[src/rtl/staged_logic_pipe.sv]
// Bitwise combine/reduce pipeline of DEPTH valid/ready register stages with
// bubble collapsing, synchronous flush and a registered occupancy count.
module staged_logic_pipe #(
    parameter int WIDTH = 8,
    parameter int DEPTH = 3,
    parameter int MODE  = 0
) (
    input  logic                       clk,
    input  logic                       rst,
    input  logic [WIDTH-1:0]           a,
    input  logic [WIDTH-1:0]           b,
    input  logic [WIDTH-1:0]           c,
    input  logic [WIDTH-1:0]           d,
    input  logic                       in_valid,
    output logic                       in_ready,
    output logic [WIDTH-1:0]           z,
    output logic                       out_valid,
    input  logic                       out_ready,
    input  logic                       flush,
    output logic [$clog2(DEPTH+1)-1:0] occupancy
);
    localparam int OCC_W = $clog2(DEPTH + 1);
    localparam int MID   = DEPTH - 1;

    logic [DEPTH-1:0] v_q, v_d;
    logic [DEPTH-1:0] en;
    logic [DEPTH-1:0] src_v;
    logic [WIDTH-1:0] p_q [MID];
    logic [WIDTH-1:0] p_d [MID];
    logic [WIDTH-1:0] q_q [MID];
    logic [WIDTH-1:0] q_d [MID];
    logic [WIDTH-1:0] z_q, z_d;
    logic [OCC_W-1:0] occ_q, occ_d;

    function automatic logic [WIDTH-1:0] reduce_op(input logic [WIDTH-1:0] p,
                                                   input logic [WIDTH-1:0] q);
        case (MODE)
            1:       return p & q;
            2:       return p | q;
            default: return p ^ q;
        endcase
    endfunction

    // A stage may advance when it is empty or the stage ahead of it advances.
    always_comb begin
        logic carry;
        carry        = !v_q[DEPTH-1] || out_ready;
        en[DEPTH-1]  = carry;
        for (int k = DEPTH - 2; k >= 0; k--) begin
            carry = !v_q[k] || carry;
            en[k] = carry;
        end
    end

    assign src_v = {v_q[DEPTH-2:0], in_valid};

    always_comb begin
        v_d = v_q;
        p_d = p_q;
        q_d = q_q;
        z_d = z_q;
        for (int k = 0; k < DEPTH; k++) begin
            if (en[k]) v_d[k] = src_v[k];
        end
        if (!flush) begin
            if (en[0] && in_valid) begin
                p_d[0] = a & b;
                q_d[0] = c | d;
            end
            for (int k = 1; k < MID; k++) begin
                if (en[k] && v_q[k-1]) begin
                    p_d[k] = p_q[k-1];
                    q_d[k] = q_q[k-1];
                end
            end
            if (en[DEPTH-1] && v_q[DEPTH-2]) z_d = reduce_op(p_q[MID-1], q_q[MID-1]);
        end
        if (flush) v_d = '0;
        occ_d = '0;
        for (int k = 0; k < DEPTH; k++) occ_d = occ_d + OCC_W'(v_d[k]);
    end

    always_ff @(posedge clk) begin
        if (rst) begin
            // NOTE: data registers are cleared too, so z reads 0 after reset rather than stale data.
            v_q   <= '0;
            z_q   <= '0;
            occ_q <= '0;
            for (int k = 0; k < MID; k++) begin
                p_q[k] <= '0;
                q_q[k] <= '0;
            end
        end else begin
            v_q   <= v_d;
            p_q   <= p_d;
            q_q   <= q_d;
            z_q   <= z_d;
            occ_q <= occ_d;
        end
    end

    assign in_ready  = en[0];
    assign out_valid = v_q[DEPTH-1];
    assign z         = z_q;
    assign occupancy = occ_q;

endmodule

[config.mk]
export PLATFORM = ihp-sg13g2
export DESIGN_NAME = staged_logic_pipe
export DESIGN_NICKNAME = d
export VERILOG_FILES = /design/src/rtl/staged_logic_pipe.sv
export SDC_FILE = /design/constraint.sdc
export NUM_CORES = 1
export LEC_CHECK = 0
export BUFFER_PORTS_ARGS = -buffer_cell sg13g2_buf_2
export CORE_MARGIN = 25
export CORE_UTILIZATION = 49
export CTS_CLUSTER_DIAMETER = 200
export DETAILED_ROUTE_END_ITERATION = 8
export GPL_TIMING_DRIVEN = 0
export HOLD_SLACK_MARGIN = 0.03
export PLACE_DENSITY = 0.8
export SYNTH_ARGS = -nofsm -noshare
export SYNTH_HDL_FRONTEND = slang
export SYNTH_SLANG_ARGS = --single-unit
[constraint.sdc]
create_clock -name clk -period 0.98 [get_ports clk]
set_input_delay 0.049 -clock clk [delete_from_list [all_inputs] [get_ports clk]]
set_output_delay 0.049 -clock clk [all_outputs]
set_load 0.1 [all_outputs]
==> results of run 1 <==
layout by cell type, fill, tap and decap left out, drive strengths merged:
master | synthesis | layout
buf | 13 | 97
tiehi | 1 | 45
dfrbpq | 45 | 45
nand2 | 42 | 42
a21oi | 29 | 29
dlygate4sd3 | 0 | 26
nor2 | 26 | 26
nor3 | 26 | 26
xor2 | 9 | 9
nand3 | 8 | 8
nor2b | 6 | 6
inv | 2 | 5
nand3b | 2 | 2
nand2b | 2 | 2
o21ai | 2 | 2
and2 | 2 | 2
or2 | 1 | 1
xnor2 | 1 | 1
nor4 | 1 | 1
a21o | 1 | 1
worst max-delay path: stages (launching register included):
cell      delay (ns)
dfrbpq_2        0.20
nor2b_2         0.09
buf_2           0.08
a21oi_2         0.13
buf_8           0.12
buf_16          0.07
nand3_1         0.10
a21oi_2         0.08
flip-flops by register name, indices dropped and copies added (netlist names):
name,cells
p_q,16
q_q,16
z,8
v_q,3
occupancy,2
final timing paths:
kind,start,endpoint,slack (ns)
worst min register to register,p_q[8],p_q[8],0.30
worst max register to register,v_q[2],p_q[13],-0.03
worst min-delay path,d[1],q_q[9],0.04
worst max-delay path,v_q[2],p_q[13],-0.03
Yosys cell counts (all sizes together):
library cell and n:
dfrbpq 45, nand2 42, a21oi 29, nor2 26
nor3 26, buf 13, xor2 9, nand3 8
nor2b 6, and2 2, inv 2, nand2b 2
nand3b 2, o21ai 2, a21o 1, nor4 1
or2 1, tiehi 1, xnor2 1
where the power goes:
part	total, W	switching [W]	internal, W
clock	0.000818	0.000426	0.000392
sequential	0.00255	0.0000204	0.00253
combinational	0.000362	0.000167	0.000195
total	0.00373	0.000613	0.00312
through the flow:
step                       util  cell area, um^2
final                     0.754             5820
after global routing      0.754             5820
after CTS                 0.705             5440
after detailed placement  0.620             4790
after global placement    0.613             4730
after floorplan               -             4310
what timing repair did:
item,in CTS,in global routing
hold buffers,21,5
pin swaps,7,25
setup endpoints to repair,25,34
hold endpoints to repair,12,4
resized for setup,17,37
setup buffers,12,7
gates cloned,0,0
kinds of logic after synthesis:
family,Yosys count,share of synthesized area
and+or+nand+nor,116,0.259
DFF,45,0.563
AOI/OAI and AO/OA,32,0.0876
buffers and inverters,15,0.0519
xor gates and xnor gates,10,0.0371
other,1,0.00185
metal layers:
metal,track usage,wire length [um],vias up
Metal1,-,-,1022
Metal2,0.151,4700,847
Metal3,0.0914,3520,48
Metal4,0,190,0
Metal5,0,0,-
area by class of cell:
| type | instances | area, um^2 |
|---|---|---|
| repair buffers | 99 | 1220 |
| multi-input cells | 158 | 1680 |
| tie cells | 45 | 327 |
| clock buffers | 13 | 160 |
| flip-flops and latches | 45 | 2210 |
| plain buffers | 11 | 207 |
| inverters | 2 | 10.9 |
| clock inverters | 3 | 16.3 |
| fillers | 303 | 1900 |
==> flow_summary.json, run 1 <==
{
  "synth-seq-area-share": 0.563,
  "io_buffers": 47,
  "ys_warn_count": 1,
  "fp-row-count": 23,
  "slew_headroom": 0.887,
  "synth_top_area_share": 0.563,
  "die_y_um": 139,
  "slew_viol_final": 0,
  "violations": "setup timing",
  "hold_violations": 0,
  "grt_start_max_net_pins": 9,
  "num_antenna_cells": 0,
  "numCtsBuffers": 9,
  "worst_ep_arrival_time_ns": 1.11,
  "path_clk_slew_ns": 0.05,
  "grt_pass1_vias": 1994,
  "clockBufferDepth": 2,
  "ys_ff_latch": 45,
  "antenna_found_initial": 0,
  "cts_tree": "built",
  "vdd_drop_max_mv": 4.64,
  "dpl.cell_count": 318,
  "post-route-period-util": 1.03,
  "syn_to_final_growth_pct": 48.7,
  "synth_area_mm2": 0.00392,
  "end_kind": "flop",
  "die-width_um": 139,
  "synthCells": 219,
  "pre_cts_ws_ns": -0.325,
  "r2r_cells": 7,
  "fin_nets": 408,
  "power_leakage_nw": 172,
  "drive_gt1_frac": 0.370,
  "synth_area_leaders": "dfrbpq_1 (56%), nand2_1 (6.1%), nor3_1 (4.9%)",
  "drtIter0Drc": 74,
  "p_total_w": 0.00373,
  "critPathKind": "flop to flop",
  "fanout_violations": 0,
  "overflow": 0,
  "synth.avg_cell_area_um2": 17.9,
  "wire_per_inst_um": 22.4,
  "critPathLaunchType": "flop",
  "hpwl_mm": 5.73,
  "drv_cap": 0,
  "tightest_slew_ns": 0.283,
  "clock_skew_ns": 0.0100,
  "first_pass_iters": 4,
  "min_path_type": "primary input to flop",
  "synth_top_area_cell": "dfrbpq_1",
  "rsz0062_at_grt": "true",
  "groute.usage.overall": 0.0589,
  "fin_crit_ns": 1.01,
  "stdcell_count": 376,
  "drc": 0,
  "ioPinCount": 49,
  "cp.required_ns": 1.09,
  "crit_fanout": 8,
  "yosysUniqueCellTypes": 27,
  "cts.sinks": 45,
  "setup_tns_ns": -0.0408,
  "setup_viol": 3,
  "taps": 0,
  "viasPerCell": 5.10,
  "grt_pass1_wl_mm": 12.6,
  "die_area_mm2": 0.0194,
  "gp_congestion": 0.502,
  "route.vias.total": 1917,
  "core_mm2": 0.00772,
  "cellPowerDensity_mw_per_mm2": 640,
  "clk-insertion-delay-late_ns": 0.24,
  "h-tree-depth": 3,
  "start_util": 0.507,
  "root_buffer": "buf_4",
  "whs_ns": 0.0398,
  "min_path_cells": 3,
  "wl_mm": 8.42,
  "setup_ws_ns": -0.0271,
  "fmax_mhz": 993,
  "route.antenna.remaining_nets": 0,
  "status": "complete, but fails checks"
}
Power figures use the tool's default switching activity.
==> run 2, diff against run 1 <==
--- a/config.mk
+++ b/config.mk
@@ -12,7 +12,7 @@
 export DETAILED_ROUTE_END_ITERATION = 8
 export GPL_TIMING_DRIVEN = 0
 export HOLD_SLACK_MARGIN = 0.03
-export PLACE_DENSITY = 0.8
+export PLACE_DENSITY = 0.77
 export SYNTH_ARGS = -nofsm -noshare
 export SYNTH_HDL_FRONTEND = slang
 export SYNTH_SLANG_ARGS = --single-unit
==> run 2 against run 1 <==
Net effect: the flow now finishes without violations; via count down 0.89%; worst setup slack better by 0.036 ns; clock-buffer cell count unchanged; global-route usage down 0.077 points; non-clock buffer count up 3; maximum frequency up 3.8%; total power down 0.55%.
==> flow_summary.json, run 2 (same netlist as run 1, synthesis figures left out) <==
{
  "slew_headroom": 0.900,
  "grt_pass1_wl_mm": 12.6,
  "metal3_length_mm": 3.48,
  "hold_violations": 0,
  "layout.cells.most_common": "buf_2",
  "ff_latch_area_mm2": 0.00221,
  "clk-insertion-delay-late_ns": 0.23,
  "final_area_mm2": 0.00575,
  "grt_start_max_net_pins": 9,
  "drv_cap": 0,
  "end_kind": "flop",
  "cpMostUsedCell": "a21oi_2",
  "cellPowerDensity_mw_per_mm2": 645,
  "first_pass_iters": 4,
  "p_total_w": 0.00371,
  "path_buf_inv": 3,
  "cp_slowest_stage_delay_ns": 0.19,
  "critPathLaunchType": "flop",
  "io_buffers": 47,
  "h-tree-depth": 3,
  "placed_cell_area_mm2": 0.00479,
  "min_path_type": "primary input to flop",
  "fin_nets": 411,
  "route.antenna.remaining_nets": 0,
  "final_cell_mix": "buf_2 (49), tiehi (45), dfrbpq_1 (42)",
  "multi_input_area_mm2": 0.00161,
  "drc": 0,
  "wl_metal4_um": 91,
  "rsz0062_at_grt": "true",
  "post-route-period-util": 0.990,
  "critical_path.cell_chain": "nor2b_2 > buf_2 > a21oi_2 > buf_8 > buf_16 > nand3_1 > a21oi_2",
  "drtIter0Drc": 101,
  "path_clk_slew_ns": 0.05,
  "num_antenna_cells": 0,
  "critPathKind": "flop to flop",
  "fillers": 330,
  "gp_congestion": 0.495,
  "fin_crit_ns": 0.971,
  "wire_per_inst_um": 21.6,
  "core_mm2": 0.00772,
  "viasPerCell": 5.01,
  "die_area_mm2": 0.0194,
  "antenna_found_initial": 0,
  "taps": 0,
  "crit_fanout": 8,
  "stdcell_count": 379,
  "numCtsBuffers": 9,
  "clock_skew_ns": 0.00699,
  "die_y_um": 139,
  "ioPinCount": 49,
  "cp.required_ns": 1.09,
  "crit_slowest_cell": "dfrbpq_2",
  "crit_family": "buffers and inverters",
  "status": "finished clean",
  "power_leakage_nw": 168,
  "wl_mm": 8.19,
  "setup_viol": 0,
  "overflow": 0,
  "die-width_um": 139,
  "syn_to_final_growth_pct": 46.8,
  "tightest_slew_ns": 0.251,
  "start_util": 0.507,
  "drive_gt1_frac": 0.327,
  "root_buffer": "buf_4",
  "cts.sinks": 45,
  "whs_ns": 0.0324,
  "wl_metal2_mm": 4.62,
  "worst_ep_arrival_time_ns": 1.08,
  "fp-row-count": 23,
  "grt_pass1_vias": 1975,
  "hpwl_mm": 5.72,
  "vdd_drop_max_mv": 7.94,
  "cts_tree": "built",
  "fmax_mhz": 1030,
  "groute.usage.overall": 0.0581,
  "fanout_violations": 0,
  "route.vias.total": 1900,
  "slew_viol_final": 0,
  "dpl.cell_count": 318,
  "clockBufferDepth": 2
}
-- run 2: what timing repair did --
action	CTS	global route
hold buffers	22	0
setup buffers	14	11
endpoints found under the setup margin	25	33
endpoints found under the hold margin	12	0
resized for setup	20	17
cloned	0	0
pin swaps	9	15
-- run 2: power breakdown --
group          total, W  switching (W)  internal (W)
clock network  0.000820       0.000427      0.000393
logic          0.000342       0.000159      0.000183
registers       0.00255      0.0000187       0.00253
-- run 2: final timing paths --
check / startpoint / endpoint / slack (ns) / cells after the start
worst max-delay path: v_q[2] / p_q[14] / 0.009 / 7
worst max register to register: v_q[2] / p_q[14] / 0.009 / 7
worst min-delay path: d[0] / q_q[8] / 0.03 / 3
worst min register to register: p_q[8] / p_q[8] / 0.31 / 2
-- run 2: worst register-to-register path, stage delays in order, from the launching register on --
cell and delay [ns]:
dfrbpq_2 0.19, nor2b_2 0.09, buf_2 0.09, a21oi_2 0.13
buf_8 0.12, buf_16 0.07, nand3_1 0.08, a21oi_2 0.07
-- run 2: metrics by stage --
step | TNS (ns) | util | worst slack, ns
finish | 0 | 0.745 | 0.00934
CTS | -0.0354 | 0.716 | -0.0327
global placement | -0.465 | 0.613 | -0.118
global route | -0.335 | 0.745 | -0.0572
detailed placement | -5.06 | 0.620 | -0.329
floorplan | -1.48 | - | -0.116
-- run 2: layout make-up --
cell class                      instances  share of cell area
Clock buffer                           13              0.0278
Inverter                                2             0.00189
Sequential cell                        45               0.384
Clock inverter                          3             0.00284
Multi-Input combinational cell        158               0.280
Timing Repair Buffer                  102               0.211
Buffer                                 11              0.0360
Tie cell                               45              0.0568
-- run 2: metal layers --
layer | GRT usage | up-vias | part of all wire
Metal5 | 0 | - | 0
Metal3 | 0.0863 | 24 | 0.42
Metal1 | - | 1029 | -
Metal2 | 0.152 | 847 | 0.56
Metal4 | 0.00140 | 0 | 0.011
==> run 3, diff against run 2 <==
--- a/config.mk
+++ b/config.mk
@@ -6,13 +6,15 @@
 export NUM_CORES = 1
 export LEC_CHECK = 0
 export BUFFER_PORTS_ARGS = -buffer_cell sg13g2_buf_2
+export CELL_PAD_IN_SITES_DETAIL_PLACEMENT = 1
+export CELL_PAD_IN_SITES_GLOBAL_PLACEMENT = 1
 export CORE_MARGIN = 25
-export CORE_UTILIZATION = 49
+export CORE_UTILIZATION = 39
 export CTS_CLUSTER_DIAMETER = 200
 export DETAILED_ROUTE_END_ITERATION = 8
 export GPL_TIMING_DRIVEN = 0
 export HOLD_SLACK_MARGIN = 0.03
-export PLACE_DENSITY = 0.77
+export PLACE_DENSITY_LB_ADDON = 0.1
 export SYNTH_ARGS = -nofsm -noshare
 export SYNTH_HDL_FRONTEND = slang
 export SYNTH_SLANG_ARGS = --single-unit
==> run 3 against run 2 <==
Net effect: sequential share of layout area fell by 0.53 points; highest routed layer unchanged; first-iteration DRC count down 13%; total power up 0.88%; via count down 2.4%; utilization is 15 points lower; die area grew 16%; global-route usage is 0.19 points lower; sequential cell count is the same.
==> flow_summary.json, run 3 (same netlist as run 1, synthesis figures left out) <==
{
  "p_comb_frac": 0.097,
  "final_cell_mix": "buf_2 (51), tiehi (45), dfrbpq_1 (42)",
  "fanout_violations": 0,
  "swShare": 0.166,
  "fp-row-count": 26,
  "drtIter0Drc": 88,
  "ioPinCount": 49,
  "num_antenna_cells": 0,
  "grt_start_max_net_pins": 9,
  "setup_tns_ns": 0,
  "root_buffer": "buf_4",
  "h-tree-depth": 3,
  "crit_fanout": 8,
  "die_y_um": 150,
  "taps": 0,
  "crit_slowest_cell": "dfrbpq_2",
  "tightest_slew_ns": 0.236,
  "setup_ws_ns": 0.0155,
  "utilization": 0.597,
  "layout.cells.most_common": "buf_2",
  "die-width_um": 150,
  "overflow": 0,
  "core_mm2": 0.00977,
  "slew_viol_final": 0,
  "fin_nets": 417,
  "first_pass_iters": 2,
  "vdd_drop_max_mv": 4.98,
  "pre_cts_ws_ns": -0.393,
  "cp.required_ns": 1.09,
  "hpwl_mm": 6.31,
  "drc": 0,
  "hold_violations": 0,
  "cp_slowest_stage_delay_ns": 0.21,
  "gp_congestion": 0.504,
  "pwr-share-clk": 0.222,
  "drv_cap": 0,
  "clockBufferDepth": 2,
  "critPathLaunchType": "flop",
  "end_kind": "flop",
  "cts_tree": "built",
  "io_buffers": 47,
  "start_util": 0.401,
  "cpMostUsedCell": "buf_16",
  "final_area_mm2": 0.00583,
  "post-route-period-util": 0.984,
  "path_clk_slew_ns": 0.05,
  "drive_gt1_frac": 0.319,
  "status": "finished clean",
  "grt_pass1_vias": 2090,
  "wire_per_inst_um": 23.0,
  "cts.sinks": 45,
  "numCtsBuffers": 9,
  "p_sw_w": 0.000620,
  "p_total_w": 0.00374,
  "clock_skew_ns": 0.00565,
  "route.antenna.remaining_nets": 0,
  "antenna_found_initial": 0,
  "viasPerCell": 4.82,
  "slew_headroom": 0.906,
  "die_area_mm2": 0.0226,
  "syn_to_final_growth_pct": 48.9,
  "fin_crit_ns": 0.965,
  "power_leakage_nw": 252,
  "wl_mm": 8.84,
  "placed_cell_area_mm2": 0.00479,
  "p_seq_frac": 0.681,
  "rsz0062_at_grt": "true",
  "grt_pass1_wl_mm": 13.6,
  "route.vias.total": 1854,
  "setup_viol": 0,
  "fmax_mhz": 1040,
  "worst_ep_arrival_time_ns": 1.07,
  "min_path_type": "primary input to flop",
  "critical_path.cell_chain": "nor2b_2 > a21o_1 > buf_8 > buf_16 > buf_16 > nand2_2 > a21oi_2",
  "clk-insertion-delay-late_ns": 0.24,
  "cellPowerDensity_mw_per_mm2": 642,
  "critPathKind": "flop to flop",
  "groute.usage.overall": 0.0562,
  "p_int_w": 0.00312
}
[run 3: changes by cell type in the layout (fill, tap and decap cells not counted), sizes merged]
| cell | delta |
|---|---|
| dlygate4sd3 | +7 |
| buf | -1 |
[run 3: worst paths after layout]
kind	start	end	slack, ns	cells after the start
worst max-delay path	v_q[2]	p_q[10]	0.02	7
worst min-delay path	d[2]	q_q[10]	0.04	3
worst max register to register	v_q[2]	p_q[10]	0.02	7
worst min register to register	p_q[15]	p_q[15]	0.30	2
[run 3: layout make-up]
cell class	instances	area, um^2
clock buffer	13	160
multi-input combinational	158	1560
inverter	2	10.9
tie	45	327
fill	634	3940
buffer	11	221
clock inverter	3	16.3
sequential	45	2210
timing repair buffer	108	1320
[run 3: repair_timing]
item / in CTS / in global routing
gates resized for setup: 17 / 17
setup buffers: 15 / 9
endpoints found under the setup margin: 27 / 39
hold endpoints to repair: 15 / 1
pin swaps: 7 / 9
hold buffers: 28 / 1
[run 3: metal layers]
| layer | GRT usage | up-vias | wire length (um) |
|---|---|---|---|
| Metal5 | 0 | - | 0 |
| Metal4 | 0 | 0 | 5 |
| Metal3 | 0.0824 | 2 | 3610 |
| Metal2 | 0.151 | 805 | 5230 |
| Metal1 | - | 1047 | - |
[run 3: critical path: cells and delay by family, from the launching register on]
family	cells	cell delay, ns
buffers and inverters	3	0.23
AO/OA/AOI/OAI	2	0.21
flip-flops	1	0.21
AND/OR/NAND/NOR	2	0.20
[run 3: power by group through the flow]
stage               Clock, W  Combinational, W  Sequential [W]
finish              0.000833          0.000361         0.00255
global route        0.000933          0.000394         0.00255
CTS                 0.000861          0.000335         0.00255
detailed placement         0          0.000241         0.00258
global placement           0          0.000228         0.00258
floorplan                  0          0.000128         0.00260
[run 3: metrics by stage]
step | hold slack [ns] | std cells
global route | 0.0349 | 385
CTS | 0.0312 | 376
detailed placement | 0.235 | 318
finish | 0.0395 | 385
global placement | 0.235 | 310
floorplan | 0.109 | 263
